The PDK used here is IHP SG13G2 with a modified .lib file: the timing, capacitance and power values were changed, while the .lef, .gds and wire RC files are unchanged. All results below are for the modified .lib, and differ from what the original PDK gives.

[config.mk]
export PLATFORM = ihp-sg13g2
export DESIGN_NAME = video_axis_capture
export DESIGN_NICKNAME = d
export VERILOG_FILES = /design/src/rtl/video_pkg.sv /design/src/rtl/axis_sync_fifo.sv /design/src/rtl/video_axis_capture.sv
export SDC_FILE = /design/constraint.sdc
export NUM_CORES = 1
export LEC_CHECK = 0
export BUFFER_PORTS_ARGS = -buffer_cell sg13g2_buf_2
export CORE_MARGIN = 20
export CORE_UTILIZATION = 50
export DETAILED_ROUTE_END_ITERATION = 10
export LIB_FILES = /design/modified/sg13g2_stdcell_typ_1p20V_25C.lib
export MAX_ROUTING_LAYER = Metal4
export PLACE_DENSITY = 0.7
export SLEW_MARGIN = 20
export SYNTH_ARGS = -nofsm -noshare
export SYNTH_HDL_FRONTEND = slang
export SYNTH_SLANG_ARGS = --single-unit
export TNS_END_PERCENT = 1
[constraint.sdc]
create_clock -name clk -period 1.2 [get_ports clk]
set_input_delay 0.18 -clock clk [delete_from_list [all_inputs] [get_ports clk]]
set_output_delay 0.18 -clock clk [all_outputs]
set_load 0.01 [all_outputs]
[src/rtl/video_pkg.sv]
// Shared video path definitions: FSM encodings,
// pixel packing offsets and the FIFO word layout.
package video_pkg;

  localparam int AXIS_DW   = 32;
  localparam int RED_LSB   = 0;
  localparam int GREEN_LSB = 8;
  localparam int BLUE_LSB  = 16;

  typedef enum logic [2:0] {
    CAP_IDLE,
    CAP_WAIT_VS,
    CAP_WAIT_DE,
    CAP_CAPTURE,
    CAP_TERM
  } cap_state_t;

  typedef enum logic [1:0] {
    DSP_IDLE,
    DSP_WAIT_SOF,
    DSP_ACTIVE,
    DSP_FLUSH
  } dsp_state_t;

  typedef struct packed {
    logic       tuser;
    logic       tlast;
    logic [7:0] b;
    logic [7:0] g;
    logic [7:0] r;
  } cap_word_t;

  function automatic logic [AXIS_DW-1:0] pack_pixel(
    input logic [7:0] r,
    input logic [7:0] g,
    input logic [7:0] b
  );
    logic [AXIS_DW-1:0] d;
    d = '0;
    d[RED_LSB+:8]   = r;
    d[GREEN_LSB+:8] = g;
    d[BLUE_LSB+:8]  = b;
    return d;
  endfunction

endpackage

[src/rtl/axis_sync_fifo.sv]
// Single-clock show-ahead FIFO with registered
// full/empty flags.
module axis_sync_fifo #(
  parameter int WIDTH = 26,
  parameter int DEPTH = 16
) (
  input  logic             clk,
  input  logic             rstn,
  input  logic             push,
  input  logic [WIDTH-1:0] din,
  output logic             full,
  input  logic             pop,
  output logic [WIDTH-1:0] dout,
  output logic             empty
);

  localparam int AW = $clog2(DEPTH);
  localparam logic [AW:0] CNT_FULL = (AW+1)'(DEPTH);

  logic [WIDTH-1:0] mem [DEPTH];
  logic [AW-1:0]    wr_ptr;
  logic [AW-1:0]    rd_ptr;
  logic [AW:0]      count;
  logic [AW:0]      count_d;
  logic             wr_en;
  logic             rd_en;

  assign wr_en = push & ~full;
  assign rd_en = pop & ~empty;
  assign dout  = mem[rd_ptr];

  always_comb begin
    count_d = count;
    if (wr_en && !rd_en)
      count_d = count + 1'b1;
    else if (!wr_en && rd_en)
      count_d = count - 1'b1;
  end

  always_ff @(posedge clk) begin
    if (!rstn) begin
      wr_ptr <= '0;
      rd_ptr <= '0;
      count  <= '0;
      full   <= 1'b0;
      empty  <= 1'b1;
    end else begin
      if (wr_en)
        wr_ptr <= wr_ptr + 1'b1;
      if (rd_en)
        rd_ptr <= rd_ptr + 1'b1;
      count <= count_d;
      full  <= (count_d == CNT_FULL);
      empty <= (count_d == '0);
    end
  end

  always_ff @(posedge clk) begin
    if (wr_en)
      mem[wr_ptr] <= din;
  end

endmodule

[src/rtl/video_axis_capture.sv]
// Parallel video to AXI-Stream frame capture:
// one frame per packet, always closed by tlast.
module video_axis_capture
  import video_pkg::*;
#(
  parameter int H_VISIBLE  = 640,
  parameter int V_VISIBLE  = 480,
  parameter int FIFO_DEPTH = 16,
  parameter bit VSYNC_POL  = 1'b0
) (
  input  logic               clk,
  input  logic               rstn,
  input  logic               enable,
  input  logic               clr_status,
  input  logic [7:0]         vid_red,
  input  logic [7:0]         vid_green,
  input  logic               vid_blank,
  input  logic [7:0]         vid_blue,
  input  logic               vid_vsync,
  output logic [AXIS_DW-1:0] m_tdata,
  output logic               m_tvalid,
  input  logic               m_tready,
  output logic               m_tlast,
  output logic               m_tuser,
  output logic               overflow,
  output logic               short_frame,
  output logic               busy,
  output logic [15:0]        frame_cnt
);

  localparam int TOTAL = H_VISIBLE * V_VISIBLE;
  localparam int CNT_W = $clog2(TOTAL);
  localparam logic [CNT_W-1:0] CNT_LAST =
    CNT_W'(TOTAL - 1);
  localparam int FW = $bits(cap_word_t);

  logic [7:0]  red_q;
  logic [7:0]  green_q;
  logic [7:0]  blue_q;
  logic        blank_q;
  logic        vs_q;
  logic        vs_q2;
  logic        vs_edge;

  cap_state_t      state_q;
  cap_state_t      state_d;
  logic [CNT_W-1:0] cnt_q;
  logic [CNT_W-1:0] cnt_d;
  logic            push;
  cap_word_t       push_word;
  logic            ovf_set;
  logic            short_set;
  logic            frame_done;

  logic            fifo_full;
  logic            fifo_empty;
  logic [FW-1:0]   fifo_dout;
  cap_word_t       head;

  // Input stage aligns pixel data with the vsync edge detector.
  always_ff @(posedge clk) begin
    if (!rstn) begin
      red_q   <= '0;
      green_q <= '0;
      blue_q  <= '0;
      blank_q <= 1'b1;
      vs_q    <= ~VSYNC_POL;
      vs_q2   <= ~VSYNC_POL;
    end else begin
      red_q   <= vid_red;
      green_q <= vid_green;
      blue_q  <= vid_blue;
      blank_q <= vid_blank;
      vs_q    <= vid_vsync;
      vs_q2   <= vs_q;
    end
  end

  assign vs_edge = (vs_q == VSYNC_POL) &&
                   (vs_q2 != VSYNC_POL);

  always_ff @(posedge clk) begin
    if (!rstn) begin
      state_q <= CAP_IDLE;
      cnt_q   <= '0;
    end else begin
      state_q <= state_d;
      cnt_q   <= cnt_d;
    end
  end

  always_comb begin
    state_d    = state_q;
    cnt_d      = cnt_q;
    push       = 1'b0;
    push_word  = '0;
    ovf_set    = 1'b0;
    short_set  = 1'b0;
    frame_done = 1'b0;
    unique case (state_q)
      CAP_IDLE: begin
        if (enable)
          state_d = CAP_WAIT_VS;
      end
      CAP_WAIT_VS: begin
        if (!enable)
          state_d = CAP_IDLE;
        else if (vs_edge)
          state_d = CAP_WAIT_DE;
      end
      CAP_WAIT_DE: begin
        if (!enable) begin
          state_d = CAP_IDLE;
        end else if (!blank_q) begin
          if (fifo_full) begin
            ovf_set = 1'b1;
            cnt_d   = '0;
            state_d = CAP_TERM;
          end else begin
            push            = 1'b1;
            push_word.tuser = 1'b1;
            push_word.r     = red_q;
            push_word.g     = green_q;
            push_word.b     = blue_q;
            cnt_d           = CNT_W'(1);
            state_d         = CAP_CAPTURE;
          end
        end
      end
      CAP_CAPTURE: begin
        if (vs_edge) begin
          short_set = 1'b1;
          cnt_d     = '0;
          state_d   = CAP_TERM;
        end else if (!blank_q) begin
          if (fifo_full) begin
            ovf_set = 1'b1;
            cnt_d   = '0;
            state_d = CAP_TERM;
          end else begin
            push        = 1'b1;
            push_word.r = red_q;
            push_word.g = green_q;
            push_word.b = blue_q;
            if (cnt_q == CNT_LAST) begin
              push_word.tlast = 1'b1;
              cnt_d           = '0;
              frame_done      = 1'b1;
              state_d = enable ? CAP_WAIT_VS
                               : CAP_IDLE;
            end else begin
              cnt_d = cnt_q + 1'b1;
            end
          end
        end
      end
      CAP_TERM: begin
        if (!fifo_full) begin
          push            = 1'b1;
          push_word.tlast = 1'b1;
          state_d = enable ? CAP_WAIT_VS
                           : CAP_IDLE;
        end
      end
      default: state_d = CAP_IDLE;
    endcase
  end

  // Set events take priority over a coincident clear.
  always_ff @(posedge clk) begin
    if (!rstn) begin
      overflow    <= 1'b0;
      short_frame <= 1'b0;
      frame_cnt   <= '0;
    end else begin
      if (ovf_set)
        overflow <= 1'b1;
      else if (clr_status)
        overflow <= 1'b0;
      if (short_set)
        short_frame <= 1'b1;
      else if (clr_status)
        short_frame <= 1'b0;
      if (frame_done)
        frame_cnt <= frame_cnt + 1'b1;
    end
  end

  axis_sync_fifo #(
    .WIDTH (FW),
    .DEPTH (FIFO_DEPTH)
  ) u_fifo (
    .clk   (clk),
    .rstn  (rstn),
    .push  (push),
    .din   (push_word),
    .full  (fifo_full),
    .pop   (m_tvalid & m_tready),
    .dout  (fifo_dout),
    .empty (fifo_empty)
  );

  assign head     = fifo_dout;
  assign m_tvalid = ~fifo_empty;
  assign m_tlast  = ~fifo_empty & head.tlast;
  assign m_tuser  = ~fifo_empty & head.tuser;
  assign m_tdata  = fifo_empty ? '0 :
    pack_pixel(head.r, head.g, head.b);
  assign busy     = (state_q != CAP_IDLE);

endmodule

[ihp-sg13g2_excerpts/config.mk]
# Some lines of ihp-sg13g2/config.mk
# A value set with ?= is a default, which the design's own settings replace.
export DONT_USE_CELLS += \
sg13g2_lgcp_1 \
sg13g2_sighold \
sg13g2_slgcp_1 \
sg13g2_dfrbp_2
export MIN_ROUTING_LAYER    ?= Metal2
export MAX_ROUTING_LAYER    ?= Metal5
[ihp-sg13g2_excerpts/tech.lef]
# Some lines of ihp-sg13g2/lef/sg13g2_tech.lef
LAYER Metal2
  TYPE ROUTING ;
  DIRECTION VERTICAL ;
  PITCH 0.48 ;
  WIDTH 0.20 ;
END Metal2
LAYER Metal3
  TYPE ROUTING ;
  DIRECTION HORIZONTAL ;
  PITCH 0.42 ;
  WIDTH 0.20 ;
END Metal3
LAYER Metal4
  TYPE ROUTING ;
  DIRECTION VERTICAL ;
  PITCH 0.48 ;
  WIDTH 0.20 ;
END Metal4
LAYER Metal5
  TYPE ROUTING ;
  DIRECTION HORIZONTAL ;
  PITCH 0.42 ;
  WIDTH 0.20 ;
END Metal5
# Some lines of ihp-sg13g2/lef/sg13g2_stdcell.lef
SITE CoreSite
  CLASS CORE ;
  SIZE 0.48 BY 3.78 ;
END CoreSite
[ihp-sg13g2_excerpts/setRC.tcl]
# Some lines of ihp-sg13g2/setRC.tcl
# kohm/um and pF/um, for estimates until the routed wires are extracted.
set_layer_rc -layer Metal2 -resistance 2.53519E-03 -capacitance 1.69121E-04
set_layer_rc -layer Metal3 -resistance 1.54329E-03 -capacitance 1.82832E-04
set_layer_rc -layer Metal4 -resistance 6.31424E-04 -capacitance 1.66454E-04
set_layer_rc -layer Metal5 -resistance 6.84051E-04 -capacitance 8.57431E-05
set_wire_rc -signal -resistance 2.07259E-03 -capacitance 1.73072E-04
set_wire_rc -clock -resistance 2.48603E-03 -capacitance 1.44812E-04
[ihp-sg13g2_excerpts/modified/cells.lib]
/* modified .lib (not the original values) */
/* Excerpt of the modified library that the flow read. Cells: for some kinds of gate, the type with
   the most total area after synthesis of the first run. It also covers part of the worst setup path
   after layout of the first run. Some of that path's arcs have their delay table, with only the
   index points near the path's slews and loads. Of an arc's conditions, only those that set its
   delay on the path are kept. The other tables are samples, cut to their first index points.
   Everything else is left out. */
/* /design/modified/sg13g2_stdcell_typ_1p20V_25C.lib (modified) */
library (sg13g2_stdcell_typ_1p20V_25C) {
  delay_model : table_lookup;
  capacitive_load_unit (1,pf);
  leakage_power_unit : "1pW";
  time_unit : "1ns";
  voltage_unit : "1V";
  nom_voltage : 1.2;
  power_lut_template (POWER_7x7ds1) {
    variable_1 : input_transition_time;
    variable_2 : total_output_net_capacitance;
  }
  lu_table_template (TIMING_DELAY_7x7ds1) {
    variable_1 : input_net_transition;
    variable_2 : total_output_net_capacitance;
  }
  power_lut_template (passive_POWER_7x1ds1) {
    variable_1 : input_transition_time;
  }
  cell (sg13g2_a21oi_1) {
    area : 9.072;
    cell_leakage_power : 155.689;
    pin (Y) {
      direction : "output";
      function : "!((A1*A2)+B1)";
      timing () {
        related_pin : "A1";
        timing_sense : negative_unate;
        timing_type : combinational;
        cell_rise (TIMING_DELAY_7x7ds1) {
          index_1 ("0.0186, 0.0966, 0.174");
          index_2 ("0.001, 0.0234, 0.039");
          values ( \
            "0.0258006, 0.0982867, 0.147805", \
            "0.0399563, 0.116139, 0.16589", \
            "0.0477051, 0.131149, 0.181533" \
          );
        }
      }
    }
    pin (A1) {
      direction : "input";
      capacitance : 0.00373726;
    }
    pin (A2) {
      direction : "input";
      capacitance : 0.00378137;
    }
    pin (B1) {
      direction : "input";
      capacitance : 0.00356908;
    }
  }
  cell (sg13g2_and2_1) {
    area : 9.072;
    cell_leakage_power : 188.526;
    pin (X) {
      direction : "output";
      function : "(A*B)";
      timing () {
        related_pin : "B";
        timing_sense : positive_unate;
        timing_type : combinational;
        cell_fall (TIMING_DELAY_7x7ds1) {
          index_1 ("0.0186, 0.0966");
          index_2 ("0.001, 0.0234");
          values ( \
            "0.0522281, 0.10027", \
            "0.082761, 0.131764" \
          );
        }
      }
    }
    pin (A) {
      direction : "input";
      capacitance : 0.00345788;
    }
    pin (B) {
      direction : "input";
      capacitance : 0.00344912;
    }
  }
  cell (sg13g2_buf_2) {
    area : 9.072;
    pin (X) {
      direction : "output";
      function : "A";
      timing () {
        related_pin : "A";
        timing_sense : positive_unate;
        timing_type : combinational;
        cell_fall (TIMING_DELAY_7x7ds1) {
          index_1 ("0.0186, 0.0966, 0.174");
          index_2 ("0.001, 0.0468, 0.078");
          values ( \
            "0.0616582, 0.123794, 0.159283", \
            "0.098302, 0.16175, 0.197326", \
            "0.122394, 0.187766, 0.223496" \
          );
        }
      }
    }
    pin (A) {
      direction : "input";
      capacitance : 0.00288119;
    }
  }
  cell (sg13g2_buf_8) {
    area : 23.5872;
    cell_leakage_power : 1011.33;
    pin (X) {
      direction : "output";
      function : "A";
      timing () {
        related_pin : "A";
        timing_sense : positive_unate;
        timing_type : combinational;
        cell_rise (TIMING_DELAY_7x7ds1) {
          index_1 ("0.0186, 0.0966");
          index_2 ("0.001, 0.1872");
          values ( \
            "0.0564291, 0.129998", \
            "0.0946153, 0.169372" \
          );
        }
      }
    }
    pin (A) {
      direction : "input";
      capacitance : 0.00942236;
    }
  }
  cell (sg13g2_dfrbpq_1) {
    area : 48.9888;
    cell_leakage_power : 1220.13;
    pin (Q) {
      direction : "output";
      function : "IQ";
    }
    pin (CLK) {
      direction : "input";
      capacitance : 0.00304665;
      internal_power () {
        rise_power (passive_POWER_7x1ds1) {
          index_1 ("0.0186, 0.0966");
          values ( \
            "0.00894791, 0.00863501" \
          );
        }
      }
    }
    pin (D) {
      direction : "input";
      capacitance : 0.00156158;
    }
    pin (RESET_B) {
      direction : "input";
      capacitance : 0.00559533;
    }
    ff (IQ,IQN) {
      clear : "RESET_B'";
      clocked_on : "CLK";
      next_state : "D";
    }
  }
  cell (sg13g2_dfrbpq_2) {
    area : 50.8032;
    pin (Q) {
      direction : "output";
      function : "IQ";
      timing () {
        related_pin : "CLK";
        timing_sense : non_unate;
        timing_type : rising_edge;
        cell_rise (TIMING_DELAY_7x7ds1) {
          index_1 ("0.0186, 0.0966, 0.174");
          index_2 ("0.001, 0.0468, 0.078");
          values ( \
            "0.149056, 0.212928, 0.251696", \
            "0.182475, 0.246339, 0.285077", \
            "0.205336, 0.269186, 0.307887" \
          );
        }
      }
    }
    pin (CLK) {
      direction : "input";
      capacitance : 0.00305697;
    }
    pin (D) {
      direction : "input";
      capacitance : 0.00156561;
    }
    pin (RESET_B) {
      direction : "input";
      capacitance : 0.00564379;
    }
    ff (IQ,IQN) {
      clear : "RESET_B'";
      clocked_on : "CLK";
      next_state : "D";
    }
  }
  cell (sg13g2_inv_1) {
    area : 5.4432;
    cell_leakage_power : 121.596;
    pin (Y) {
      direction : "output";
      function : "!(A)";
      timing () {
        related_pin : "A";
        timing_sense : negative_unate;
        timing_type : combinational;
        cell_rise (TIMING_DELAY_7x7ds1) {
          index_1 ("0.0186, 0.0966");
          index_2 ("0.001, 0.0234");
          values ( \
            "0.0131614, 0.054334", \
            "0.0254934, 0.0815226" \
          );
        }
      }
    }
    pin (A) {
      direction : "input";
      capacitance : 0.00384238;
    }
  }
  cell (sg13g2_mux4_1) {
    area : 38.1024;
    cell_leakage_power : 1181.04;
    pin (X) {
      direction : "output";
      function : "(A0*(!S0*!S1))+(A1*(S0*!S1))+(A2*(!S0*S1))+(A3*(S0*S1))";
      timing () {
        related_pin : "S0";
        timing_sense : negative_unate;
        timing_type : combinational;
        when : "(A2 * !A3 * S1)";
        cell_fall (TIMING_DELAY_7x7ds1) {
          index_1 ("0.0186, 0.0966");
          index_2 ("0.001, 0.0234, 0.039");
          values ( \
            "0.171455, 0.242686, 0.278084", \
            "0.206297, 0.277403, 0.312897" \
          );
        }
      }
      internal_power () {
        related_pin : "S1";
        rise_power (POWER_7x7ds1) {
          index_1 ("0.0186, 0.0966, 0.174");
          index_2 ("0.001, 0.0234");
          values ( \
            "0.00936995, 0.00974694", \
            "0.00973964, 0.0101963", \
            "0.0100823, 0.0104277" \
          );
        }
      }
    }
    pin (A0) {
      direction : "input";
      capacitance : 0.00333888;
    }
    pin (A1) {
      direction : "input";
      capacitance : 0.00331169;
    }
    pin (A2) {
      direction : "input";
      capacitance : 0.00333726;
    }
    pin (A3) {
      direction : "input";
      capacitance : 0.00341137;
    }
    pin (S0) {
      direction : "input";
      capacitance : 0.00989854;
    }
    pin (S1) {
      direction : "input";
      capacitance : 0.00602166;
    }
  }
  cell (sg13g2_nand2_1) {
    area : 7.2576;
    cell_leakage_power : 112.931;
    pin (Y) {
      direction : "output";
      function : "!(A*B)";
      timing () {
        related_pin : "A";
        timing_sense : negative_unate;
        timing_type : combinational;
        cell_rise (TIMING_DELAY_7x7ds1) {
          index_1 ("0.0186, 0.0966");
          index_2 ("0.001, 0.0234");
          values ( \
            "0.0124949, 0.0477732", \
            "0.0240381, 0.0712321" \
          );
        }
      }
    }
    pin (A) {
      direction : "input";
      capacitance : 0.00305909;
    }
    pin (B) {
      direction : "input";
      capacitance : 0.00315681;
    }
  }
  cell (sg13g2_nor2_1) {
    area : 7.2576;
    cell_leakage_power : 132.678;
    pin (Y) {
      direction : "output";
      function : "!(A+B)";
      timing () {
        related_pin : "A";
        timing_sense : negative_unate;
        timing_type : combinational;
        cell_rise (TIMING_DELAY_7x7ds1) {
          index_1 ("0.0186, 0.0966, 0.174");
          index_2 ("0.001, 0.0234");
          values ( \
            "0.0419479, 0.172917", \
            "0.0656106, 0.20404", \
            "0.078468, 0.231196" \
          );
        }
      }
    }
    pin (A) {
      direction : "input";
      capacitance : 0.00316231;
    }
    pin (B) {
      direction : "input";
      capacitance : 0.00303582;
    }
  }
  cell (sg13g2_o21ai_1) {
    area : 9.072;
    cell_leakage_power : 341.928;
    pin (Y) {
      direction : "output";
      function : "!((A1+A2)*B1)";
      timing () {
        related_pin : "A1";
        timing_sense : negative_unate;
        timing_type : combinational;
        cell_rise (TIMING_DELAY_7x7ds1) {
          index_1 ("0.0186, 0.0966, 0.174");
          index_2 ("0.001, 0.0234, 0.039");
          values ( \
            "0.0695152, 0.232572, 0.344223", \
            "0.0991622, 0.266273, 0.378219", \
            "0.118439, 0.295116, 0.407471" \
          );
        }
      }
      internal_power () {
        related_pin : "B1";
        rise_power (POWER_7x7ds1) {
          index_1 ("0.0186, 0.0966, 0.174");
          index_2 ("0.001, 0.0234");
          values ( \
            "0.0012083, 0.00157471", \
            "0.00109887, 0.00140631", \
            "0.00120466, 0.00130311" \
          );
        }
      }
    }
    pin (A1) {
      direction : "input";
      capacitance : 0.00333783;
    }
    pin (A2) {
      direction : "input";
      capacitance : 0.00330719;
    }
    pin (B1) {
      direction : "input";
      capacitance : 0.00317753;
    }
  }
  cell (sg13g2_or2_1) {
    area : 9.072;
    cell_leakage_power : 243.577;
    pin (X) {
      direction : "output";
      function : "(A+B)";
      timing () {
        related_pin : "A";
        timing_sense : positive_unate;
        timing_type : combinational;
        cell_rise (TIMING_DELAY_7x7ds1) {
          index_1 ("0.0186, 0.0966");
          index_2 ("0.001, 0.0234, 0.039");
          values ( \
            "0.0512937, 0.11133, 0.150854", \
            "0.0851127, 0.145625, 0.185198" \
          );
        }
      }
    }
    pin (A) {
      direction : "input";
      capacitance : 0.00246875;
    }
    pin (B) {
      direction : "input";
      capacitance : 0.00229712;
    }
  }
  cell (sg13g2_tiehi) {
    area : 7.2576;
    cell_leakage_power : 154.456;
    pin (L_HI) {
      direction : "output";
      function : "1";
    }
  }
  cell (sg13g2_xnor2_1) {
    area : 14.5152;
    cell_leakage_power : 278.517;
    pin (Y) {
      direction : "output";
      function : "!(A^B)";
      timing () {
        related_pin : "A";
        timing_sense : non_unate;
        timing_type : combinational;
        cell_rise (TIMING_DELAY_7x7ds1) {
          index_1 ("0.0186, 0.0966, 0.174");
          index_2 ("0.001, 0.0234");
          values ( \
            "0.0331816, 0.113713", \
            "0.0499821, 0.133336", \
            "0.0604188, 0.150284" \
          );
        }
      }
    }
    pin (A) {
      direction : "input";
      capacitance : 0.00668993;
    }
    pin (B) {
      direction : "input";
      capacitance : 0.00605509;
    }
  }
}
# results with the modified .lib
== The excerpt's cells in the synthesized netlist of the first run ==
{| class="wikitable"
|+ Cells by type
! cell type !! number !! area of all instances (µm²)
|-
| dfrbpq_1 || 502 || 24592.4
|-
| mux4_1 || 130 || 4953.3
|-
| o21ai_1 || 435 || 3946.3
|-
| nand2_1 || 458 || 3324.0
|-
| buf_8 || 70 || 1651.1
|-
| and2_1 || 56 || 508.0
|-
| nor2_1 || 61 || 442.7
|-
| xnor2_1 || 22 || 319.3
|-
| buf_2 || 30 || 272.2
|-
| a21oi_1 || 25 || 226.8
|-
| inv_1 || 27 || 147.0
|-
| or2_1 || 4 || 36.3
|-
| tiehi || 1 || 7.3
|-
| other types (25) || 290 || 3969.4
|-
| all cells || 2111 || 44396.1
|}

== Worst setup path after layout of the first run, arc by arc ==
With extracted wires. A load is pins plus wire; the timer also models wire resistance, so a delay can differ from the table's value at that load.

* Path kind: flip-flop to output port
* Launch clock arrival: 0.3318 ns

{| class="wikitable"
|+ Arc by arc
! cell type !! timing arc !! edges !! input wire delay (ns) !! input slew (ns) !! output load (pF) !! arc delay (ns)
|-
| dfrbpq_2 || CLK->Q || rise->rise || 0.0000 || 0.0246 || 0.0460 || 0.2137
|-
| buf_8 || A->X || rise->rise || 0.0003 || 0.0912 || 0.0757 || 0.1215
|-
| buf_8 || A->X || rise->rise || 0.0010 || 0.0518 || 0.1264 || 0.1208
|-
| mux4_1 || S0->X || rise->fall || 0.0019 || 0.0760 || 0.0117 || 0.2310
|-
| mux4_1 || A3->X || fall->fall || 0.0002 || 0.0564 || 0.0051 || 0.1770
|-
| and2_1 || B->X || fall->fall || 0.0000 || 0.0384 || 0.0206 || 0.1020
|-
| buf_2 || A->X || fall->fall || 0.0006 || 0.0624 || 0.0126 || 0.0981
|}

* Arrival: 1.4001 ns
* Data required time: 1.0200 ns
* Setup slack: -0.3801 ns

# results with the modified .lib
==> flow_metrics.py, run 1 <==
metrics = {
    "status": {
        "outcome": "finished with violations",
        "violations": "fanout limit, setup timing",
    },
    "finish": {
        "insertedDiodeCount": 0,
        "layout_commonest_cell": "tiehi",
        "multi_input_area_um2": 15500,
        "nets": 2959,
        "fin_util_pct": 62.7,
        "n_fill_cell": 4080,
        "syn_to_final_growth_pct": 24.0,
        "layout-drive-gt1-share_pct": 15.9,
        "regArea_um2": 24600,
        "layout_common_cells": "502 x tiehi, 498 x dfrbpq_1, 455 x nand2_1",
    },
    "yosys": {
        "yosys_warnings": 1,
        "ys_ff_latch": 502,
        "syn_area_um2": 44400,
        "ys_seq_area_share_pct": 55.4,
        "synthCells": 2111,
        "syn_avg_cell_area_um2": 21.0,
        "ys_types": 38,
    },
    "global_route": {
        "antenna_found_initial": 0,
        "gr-usage-metal3_pct": 14.5,
        "grt_remaining_overflow": 0,
        "grtUsageTotal_pct": 12.8,
        "grt_pass1_vias": 17600,
        "grtUsagemetal4_pct": 0.0186,
        "grt_first_pass_wirelength_mm": 125,
        "grt_use_metal2_pct": 23.5,
        "grt_max_degree": 17,
        "busiest_layer": "Metal2",
    },
    "power": {
        "total_power_mw": 36.1,
        "p_sw_mw": 6.47,
        "p_leak_nw": 6100,
        "power_density_nw_per_um2": 656,
        "switching_share_pct": 17.9,
        "combPwrFrac_pct": 5.9,
        "peakVddDrop_v": 0.0150,
        "clock_power_share_pct": 42.6,
        "p_seq_share_pct": 51.5,
        "cellInternalPower_mw": 29.6,
    },
    "placement": {
        "dpl.hpwl_mm": 61.2,
        "io_buffers": 76,
        "pre_cts_slack_ns": -0.268,
        "gp_congestion": 0.616,
    },
    "sta": {
        "hold_viol": 0,
        "rsz0062_at_grt": "true",
        "fin_worst_skew_ns": 0.00939,
        "drv_fanout": 1,
        "fin_ws_ns": -0.380,
        "max_freq_mhz": 633,
        "slew_viol_final": 0,
        "min_period_ns": 1.58,
        "slew_headroom_pct": 87.9,
        "setup_viol": 303,
        "worst-slew-pin-transition_ns": 0.304,
        "period_share_pct": 132,
        "final.setup.tns_ns": -17.08,
    },
    "clocking": {
        "ctsHtreeMaxLevel": 4,
        "clkTransAtPathRegs_ns": 0.02,
        "clk_latency_ns": 0.34,
        "clock_tree.buffer_depth": 3,
        "clock-sinks": 502,
        "cts_made_buffers": 80,
        "tritoncts": "built",
        "root_buffer": "buf_16",
    },
    "critical_path": {
        "startpoint_type": "flop",
        "rrSetupSlack_ns": -0.10,
        "worstSetupPathType": "reg -> out",
        "crit_fanout": 8,
        "worst_ep_arrival_time_ns": 1.40,
        "crit_required_ns": 1.02,
        "r2r-end": "u_fifo.mem[6][20]",
        "r2r_start": "state_q[0]",
        "reg2reg_depth": 9,
        "crit_path_end_kind": "primary output",
    },
    "min_path": {
        "hold_depth": 3,
        "min_from": "rstn",
        "whs_endpoint": "blue_q[7]",
        "hold_class": "in -> reg",
    },
    "drt": {
        "first_pass_iters": 5,
        "vias": 17100,
        "wl_per_cell_um": 27.6,
        "ant_nets": 0,
        "wl_mm": 80.9,
        "drt_iter0_drc": 797,
        "post-route-drc-count": 0,
        "vias_per_cell": 5.85,
    },
    "run": {
        "cap_violations": 0,
    },
    "floorplan": {
        "io_pins": 85,
        "taps": 0,
        "dieArea_um2": 114000,
        "die_w_um": 338,
        "initial_core_util_pct": 50.6,
        "row_count": 78,
        "core_area_um2": 87700,
        "fp.dieH_um": 338,
    },
}
==> routing by layer <==
metal | routed length (µm) | vias to the layer above | part of all wire (%)
Metal4 | 1540 | 0 | 1.9
Metal2 | 45100 | 7856 | 56
Metal1 | - | 8947 | -
Metal3 | 34300 | 315 | 42
Metal5 | 0 | - | 0
==> worst max-delay path by stage <==
| stage | slack [ns] | start | endpoint |
|---|---|---|---|
| floorplan | -0.05 | state_q[2] | u_fifo.mem[2][0] |
| global placement | -0.25 | vs_q2 | u_fifo.full |
| detailed placement | -0.27 | vs_q2 | u_fifo.full |
| CTS | -0.41 | flop | m_tdata[10] |
| global route | -0.47 | flop | m_tdata[4] |
| finish | -0.38 | flop | m_tuser |
==> state kept, by name (all words and copies together), names as in the netlist, named ones only <==
signal,count
blank_q,1
blue_q,8
cnt_q,19
frame_cnt,16
green_q,8
overflow,1
red_q,8
short_frame,1
state_q,3
u_fifo.count,5
u_fifo.empty,1
u_fifo.full,1
u_fifo.mem,416
u_fifo.rd_ptr,4
u_fifo.wr_ptr,4
vs_q,1
vs_q2,1
==> cell usage after synthesis (all sizes together) <==
cell    number  area [µm²]
inv         27         147
o21ai      435        3950
a21o         5        63.5
or4          1        14.5
a221oi       2        29.0
buf        244        4240
tiehi        1        7.26
and2        57         519
a22oi       13         141
or2          4        36.3
xnor2       22         319
nor2        63         464
nand2      458        3320
tielo        1        7.26
dfrbpq     502       24600
nand3       26         236
nand4       23         250
nand2b      15         136
nor3        17         205
a21oi       26         241
xor2         6        87.1
nor2b        9        88.9
nor4        11         152
nand3b       3        38.1
mux4       130        4950
or3          2        25.4
and3         2        25.4
mux2         6         109
==> cells by family after synthesis <==
family                    Yosys count  share of synthesized area, %
other                               2                        0.0327
AOI/OAI and AO/OA                 481                          9.96
and+or+nand+nor                   691                          12.4
xor gates and xnor gates           28                         0.915
muxes                             136                          11.4
DFF                               502                          55.4
buffers and inverters             271                          9.87
==> power groups by stage <==
| stage | Clock [mW] | Combinational (mW) | Sequential (mW) |
|---|---|---|---|
| finish | 15.4 | 2.15 | 18.6 |
| global placement | 0 | 2.01 | 18.7 |
| CTS | 15.5 | 2.12 | 18.6 |
| detailed placement | 0 | 2.04 | 18.7 |
| floorplan | 0 | 1.42 | 18.7 |
| global route | 16.1 | 2.29 | 18.6 |
==> per-stage QoR <==
stage	instance area [µm²]	instances	hold slack, ns
2_1_floorplan	48100	2619	0.215
3_3_place_gp	50300	2810	0.232
3_5_place_dp	50300	2810	0.236
4_1_cts	54800	2924	0.126
5_1_grt	55100	2928	0.131
6_report	55100	2928	0.171
==> worst max-delay path, cell delays in order, from the launching register on <==
cell and delay (ns):
dfrbpq_2 0.21, buf_8 0.12, buf_8 0.12, mux4_1 0.23, mux4_1 0.18, and2_1 0.10
buf_2 0.10
==> cell type report <==
cell class / count / area share, %
sequential: 502 / 44.7
multi-input combinational: 1336 / 28.1
timing repair buffer: 471 / 13.5
tie: 510 / 6.72
clock buffer: 81 / 6.67
inverter: 27 / 0.267
clock inverter: 1 / 0.0132
==> what timing repair did <==
action                                 in CTS  in global routing
gates resized for setup                    39                 25
pin swaps                                  28                 10
endpoints found under the hold margin      28                  0
setup buffers                               5                  4
setup endpoints to repair                 439                469
gates cloned                                0                  0
hold buffers                               27                  0
No activity file was read; power rests on OpenSTA's default activity.
==> inputs of run 2 (changes only) <==
REMOVE_ABC_BUFFERS = 1   (was unset)
# results with the modified .lib
==> run 2 against run 1 <==
Effect of this change:
- the run still ends with fanout limit, setup timing unresolved
- routed wire length fell by 0.12%
- non-clock buffer count grew 3
- first-iteration DRC count grew 0.25%
- clock-buffer cell count unchanged
- sequential share of layout area shrank 0.090 points
- via count shrank 0.19%
- critical path depth rose by 1
- clock power about the same
- worst setup slack gained 0.019 ns
- maximum frequency up 1.2%
- flip-flop and latch count is the same
- critical path type unchanged
- largest power group unchanged
==> flow_metrics.py, run 2 (synthesis results as in run 1) <==
metrics = {
    "drt": {
        "vias_per_cell": 5.83,
        "top_layer": "Metal4",
        "drt_iter0_drc": 799,
        "vias": 17100,
        "wl_per_cell_um": 27.6,
        "wl_metal3_mm": 34.7,
        "route.metal4.wl_mm": 2.07,
        "post-route-drc-count": 0,
        "metal2_length_mm": 44.0,
        "wl_mm": 80.8,
        "first_pass_iters": 4,
        "ant_nets": 0,
    },
    "finish": {
        "syn_to_final_growth_pct": 24.3,
        "layout_commonest_cell": "tiehi",
        "layout_common_cells": "502 x tiehi, 496 x dfrbpq_1, 452 x nand2_1",
        "layout.cells.non_filler": 2931,
        "fin_util_pct": 62.9,
        "finalInstanceArea_um2": 55200,
        "nets": 2962,
        "layout-drive-gt1-share_pct": 16.5,
        "reg_top3": "u_fifo.mem: 416 flops, cnt_q: 19 flops, frame_cnt: 16 flops",
        "largest_reg_flops": 416,
        "insertedDiodeCount": 0,
        "max_flop_register": "u_fifo.mem",
    },
    "min_path": {
        "hold_depth": 5,
        "whs_endpoint": "u_fifo.full",
        "min_from": "m_tready",
        "hold_class": "in -> reg",
    },
    "sta": {
        "drv_fanout": 1,
        "rsz0062_at_grt": "true",
        "max_freq_mhz": 640,
        "worst-slew-pin-transition_ns": 0.287,
        "slew_viol_final": 0,
        "period_share_pct": 130,
        "fin_ws_ns": -0.361,
        "hold_viol": 0,
        "setup_viol": 177,
        "min_period_ns": 1.56,
        "slew_headroom_pct": 88.5,
        "fin_worst_skew_ns": 0.0146,
    },
    "clocking": {
        "ctsHtreeMaxLevel": 4,
        "clk_latency_ns": 0.34,
        "clkTransAtPathRegs_ns": 0.02,
        "clock-sinks": 502,
        "cts_made_buffers": 80,
        "root_buffer": "buf_16",
        "clock_tree.buffer_depth": 3,
        "tritoncts": "built",
    },
    "power": {
        "power_density_nw_per_um2": 654,
        "peakVddDrop_v": 0.0254,
        "p_leak_nw": 6060,
        "total_power_mw": 36.1,
    },
    "global_route": {
        "grt_remaining_overflow": 0,
        "antenna_found_initial": 0,
        "grt_max_degree": 17,
        "grt_first_pass_wirelength_mm": 125,
        "grtUsageTotal_pct": 12.7,
        "grt_pass1_vias": 17900,
    },
    "critical_path": {
        "worstSetupPathType": "reg -> out",
        "worstPathCellList": "buf_2 -> buf_16 -> buf_4 -> mux4_1 -> mux4_1 -> and2_1 -> buf_2",
        "cp_num_buf_inv": 4,
        "crit_path_end_kind": "primary output",
        "crit_required_ns": 1.02,
        "critPathMaxStageDelay_ns": 0.21,
        "crit_family": "buffers and inverters",
        "startpoint_type": "flop",
        "reg2reg_depth": 8,
        "r2r-end": "u_fifo.mem[11][24]",
        "rrSetupSlack_ns": -0.07,
        "worst_ep_arrival_time_ns": 1.38,
        "worst_path_max_delay_cell": "mux4_1",
        "r2r_start": "state_q[2]",
        "crit_fanout": 7,
    },
    "run": {
        "cap_violations": 0,
    },
    "placement": {
        "dpl.hpwl_mm": 61.2,
        "gp_congestion": 0.608,
        "post_dp_cell_area_um2": 50200,
        "io_buffers": 76,
        "place_inst": 2816,
        "pre_cts_slack_ns": -0.112,
    },
    "floorplan": {
        "initial_core_util_pct": 50.6,
        "taps": 0,
        "io_pins": 85,
        "die_w_um": 338,
        "core_area_um2": 87700,
        "fp.dieH_um": 338,
        "row_count": 78,
        "dieArea_um2": 114000,
    },
    "status": {
        "outcome": "finished with violations",
        "violations": "fanout limit, setup timing",
    },
}
-- run 2: cell count changes in the layout (fill, tap and decap cells not counted), sizes merged --
cell	delta
buf	+1
dlygate4sd3	+2
-- run 2: how the worst max path moves through the flow --
stage	startpoint	to	slack, ns	cells past startpoint
after detailed placement	flop	m_tdata[6]	-0.11	6
final	flop	m_tdata[4]	-0.36	7
after floorplan	flop	m_tdata[0]	-3.04	3
after global routing	flop	m_tdata[6]	-0.46	7
after CTS	flop	m_tdata[19]	-0.42	7
after global placement	flop	m_tdata[7]	-0.09	6
-- run 2: area by class of cell --
type	count	area [µm²]
Multi-Input combinational cell	1336	15500
Fill cell	4079	32600
Clock buffer	81	3670
Timing Repair Buffer	474	7530
Tie cell	510	3700
Inverter	27	149
Sequential cell	502	24600
Clock inverter	1	7.26
-- run 2: timing repair --
item / 4_1_cts / 5_1_grt
setup buffers: 1 / 3
pin swaps: 7 / 29
hold endpoints to repair: 27 / 2
gates resized for setup: 58 / 75
hold buffers: 28 / 1
setup endpoints to repair: 237 / 456
-- run 2: stage by stage --
stage          setup TNS [ns]  hold WS [ns]
2_1_floorplan         -383.00         0.214
3_3_place_gp            -7.59         0.232
3_5_place_dp           -14.91         0.237
4_1_cts                -11.54      0.000128
5_1_grt                -43.70        0.0588
6_report               -12.05         0.117
-- run 2: worst register-to-register path, stage by stage (launching register included) --
cell and delay, ns:
dfrbpq_2 0.16, nand3b_1 0.06, or4_1 0.19, nand3_1 0.09, buf_2 0.12, nand4_1 0.15, buf_8 0.16, buf_8 0.10
o21ai_1 0.10
-- run 2: layer usage --
layer | track usage, % | vias to the layer above
Metal5 | - | -
Metal1 | - | 8925
Metal2 | 23.1 | 7804
Metal4 | 0.0224 | 0
Metal3 | 14.7 | 357
-- run 2: report_power, final --
| group | internal [mW] | switching, mW |
|---|---|---|
| Combinational | 1.15 | 1.02 |
| Sequential | 18.5 | 0.0737 |
| Clock | 10.0 | 5.32 |
==> inputs of run 3 (changes only) <==
CORE_MARGIN = 30   (was 20)
# results with the modified .lib
==> run 3 against run 2 <==
Effect of this change:
- the flow still finishes with violations (fanout limit, setup timing)
- final area up 0.26%
- maximum frequency shrank 0.77%
- sequential share of layout area shrank 0.12 points
- combinational power about the same
- register-to-register slack worse by 0.07 ns
- final cell count rose by 0.38%
- flip-flop and latch count unchanged
- die area rose by 12%
- first-iteration DRC count grew 8.3%
==> flow_metrics.py, run 3 (synthesis results as in run 1) <==
metrics = {
    "floorplan": {
        "fp.dieH_um": 358,
        "initial_core_util_pct": 50.6,
        "dieArea_um2": 128000,
        "die_w_um": 358,
        "io_pins": 85,
        "row_count": 78,
        "core_area_um2": 87700,
        "taps": 0,
    },
    "sta": {
        "slew_headroom_pct": 87.3,
        "drv_fanout": 1,
        "hold_slack_ns": 0.0460,
        "min_period_ns": 1.57,
        "fin_worst_skew_ns": 0.0137,
        "fin_ws_ns": -0.374,
        "max_freq_mhz": 636,
        "slew_viol_final": 0,
        "final.setup.tns_ns": -20.50,
        "setup_viol": 327,
        "rsz0062_at_grt": "true",
        "worst-slew-pin-transition_ns": 0.319,
        "hold_viol": 0,
        "period_share_pct": 131,
    },
    "critical_path": {
        "rrSetupSlack_ns": -0.14,
        "worstSetupPathType": "reg -> out",
        "crit_required_ns": 1.02,
        "worst_path_max_delay_cell": "mux4_1",
        "worstPathCellList": "buf_16 -> buf_16 -> buf_16 -> mux4_1 -> mux4_1 -> and2_1 -> buf_2",
        "crit_family": "multiplexers",
        "crit_path_end_kind": "primary output",
        "startpoint_type": "flop",
        "path_common_cell": "buf_16",
        "critPathMaxStageDelay_ns": 0.22,
        "cp_num_buf_inv": 4,
        "worst_ep_arrival_time_ns": 1.39,
        "crit_fanout": 7,
    },
    "drt": {
        "wl_mm": 83.1,
        "wl_per_cell_um": 28.2,
        "route.metal4.wl_mm": 2.08,
        "vias": 17300,
        "metal2_length_mm": 44.5,
        "vias_per_cell": 5.87,
        "first_pass_iters": 5,
        "ant_nets": 0,
        "wl_metal3_mm": 36.4,
        "drt_iter0_drc": 865,
        "post-route-drc-count": 0,
    },
    "global_route": {
        "grt_first_pass_wirelength_mm": 127,
        "grt_remaining_overflow": 0,
        "antenna_found_initial": 0,
        "grt_max_degree": 17,
        "grt_pass1_vias": 17800,
        "grtUsageTotal_pct": 11.6,
    },
    "placement": {
        "io_buffers": 76,
        "dpl.hpwl_mm": 62.4,
        "gp_congestion": 0.614,
        "place_inst": 2826,
    },
    "finish": {
        "insertedDiodeCount": 0,
        "layout-drive-gt1-share_pct": 16.0,
        "max_flop_register": "u_fifo.mem",
        "largest_reg_flops": 416,
        "nets": 2973,
        "layout_commonest_cell": "tiehi",
        "syn_to_final_growth_pct": 24.6,
        "layout.cells.non_filler": 2942,
        "fin_util_pct": 63.0,
        "layout_common_cells": "502 x tiehi, 497 x dfrbpq_1, 458 x nand2_1",
        "reg_top3": "u_fifo.mem: 416 flops, cnt_q: 19 flops, frame_cnt: 16 flops",
    },
    "power": {
        "peakVddDrop_v": 0.0107,
        "total_power_mw": 36.1,
        "p_leak_nw": 6070,
        "power_density_nw_per_um2": 652,
    },
    "clocking": {
        "tritoncts": "built",
        "clkTransAtPathRegs_ns": 0.03,
        "cts_made_buffers": 80,
        "root_buffer": "buf_16",
        "ctsHtreeMaxLevel": 4,
        "clk_latency_ns": 0.35,
        "clock_tree.buffer_depth": 3,
        "clock-sinks": 502,
    },
    "min_path": {
        "hold_class": "in -> reg",
    },
    "status": {
        "violations": "fanout limit, setup timing",
        "outcome": "finished with violations",
    },
    "run": {
        "cap_violations": 0,
    },
}
-- run 3: cell types whose count changed in the layout (fill, tap and decap cells not counted), sizes merged --
cell / change
buf: +13
dlygate4sd3: -2
-- run 3: layout make-up --
cell class                      count  area (µm²)
Inverter                           27         152
Multi-Input combinational cell   1336       15500
Timing Repair Buffer              485        7710
Clock inverter                      1        7.26
Fill cell                        4055       32400
Tie cell                          510        3700
Sequential cell                   502       24600
Clock buffer                       81        3670
-- run 3: worst paths after layout --
kind | from | endpoint | cells after the start
worst max-delay path | flop | m_tdata[7] | 7
worst min-delay path | rstn | cnt_q[12] | 3
worst max register to register | state_q[2] | u_fifo.mem[7][25] | 8
worst min register to register | u_fifo.mem[12][15] | u_fifo.mem[12][15] | 2
-- run 3: per-layer routing --
layer	up-vias	GRT usage, %	part of all wire, %
Metal1	8965	-	-
Metal2	7962	20.7	54
Metal3	352	13.5	44
Metal4	0	0.125	2.5
Metal5	-	-	0
-- run 3: metrics by stage --
stage / setup slack, ns / cell area (µm²)
global placement: -0.115 / 50500
detailed placement: -0.154 / 50500
CTS: -0.476 / 55000
floorplan: -3.04 / 43800
finish: -0.374 / 55300
global route: -0.521 / 55300
-- run 3: worst register-to-register path: stages (launching register included) --
cell and delay [ns]:
dfrbpq_2 0.17, nand3b_1 0.07, or4_1 0.21, nand3_1 0.09, buf_2 0.13, nand4_1 0.17
buf_2 0.17, buf_8 0.10, o21ai_1 0.10
-- run 3: what timing repair did --
item / 4_1_cts / 5_1_grt
setup endpoints to repair: 420 / 475
hold buffers: 27 / 0
setup buffers: 2 / 5
pin swaps: 13 / 20
gates resized for setup: 49 / 30
hold endpoints to repair: 27 / 0
-- run 3: power by group --
part           switching (mW)  internal (mW)  total, mW
clock network            5.32           10.0       15.3
logic                    1.03           1.13       2.15
registers              0.0840           18.5       18.6
total                    6.43           29.6       36.1
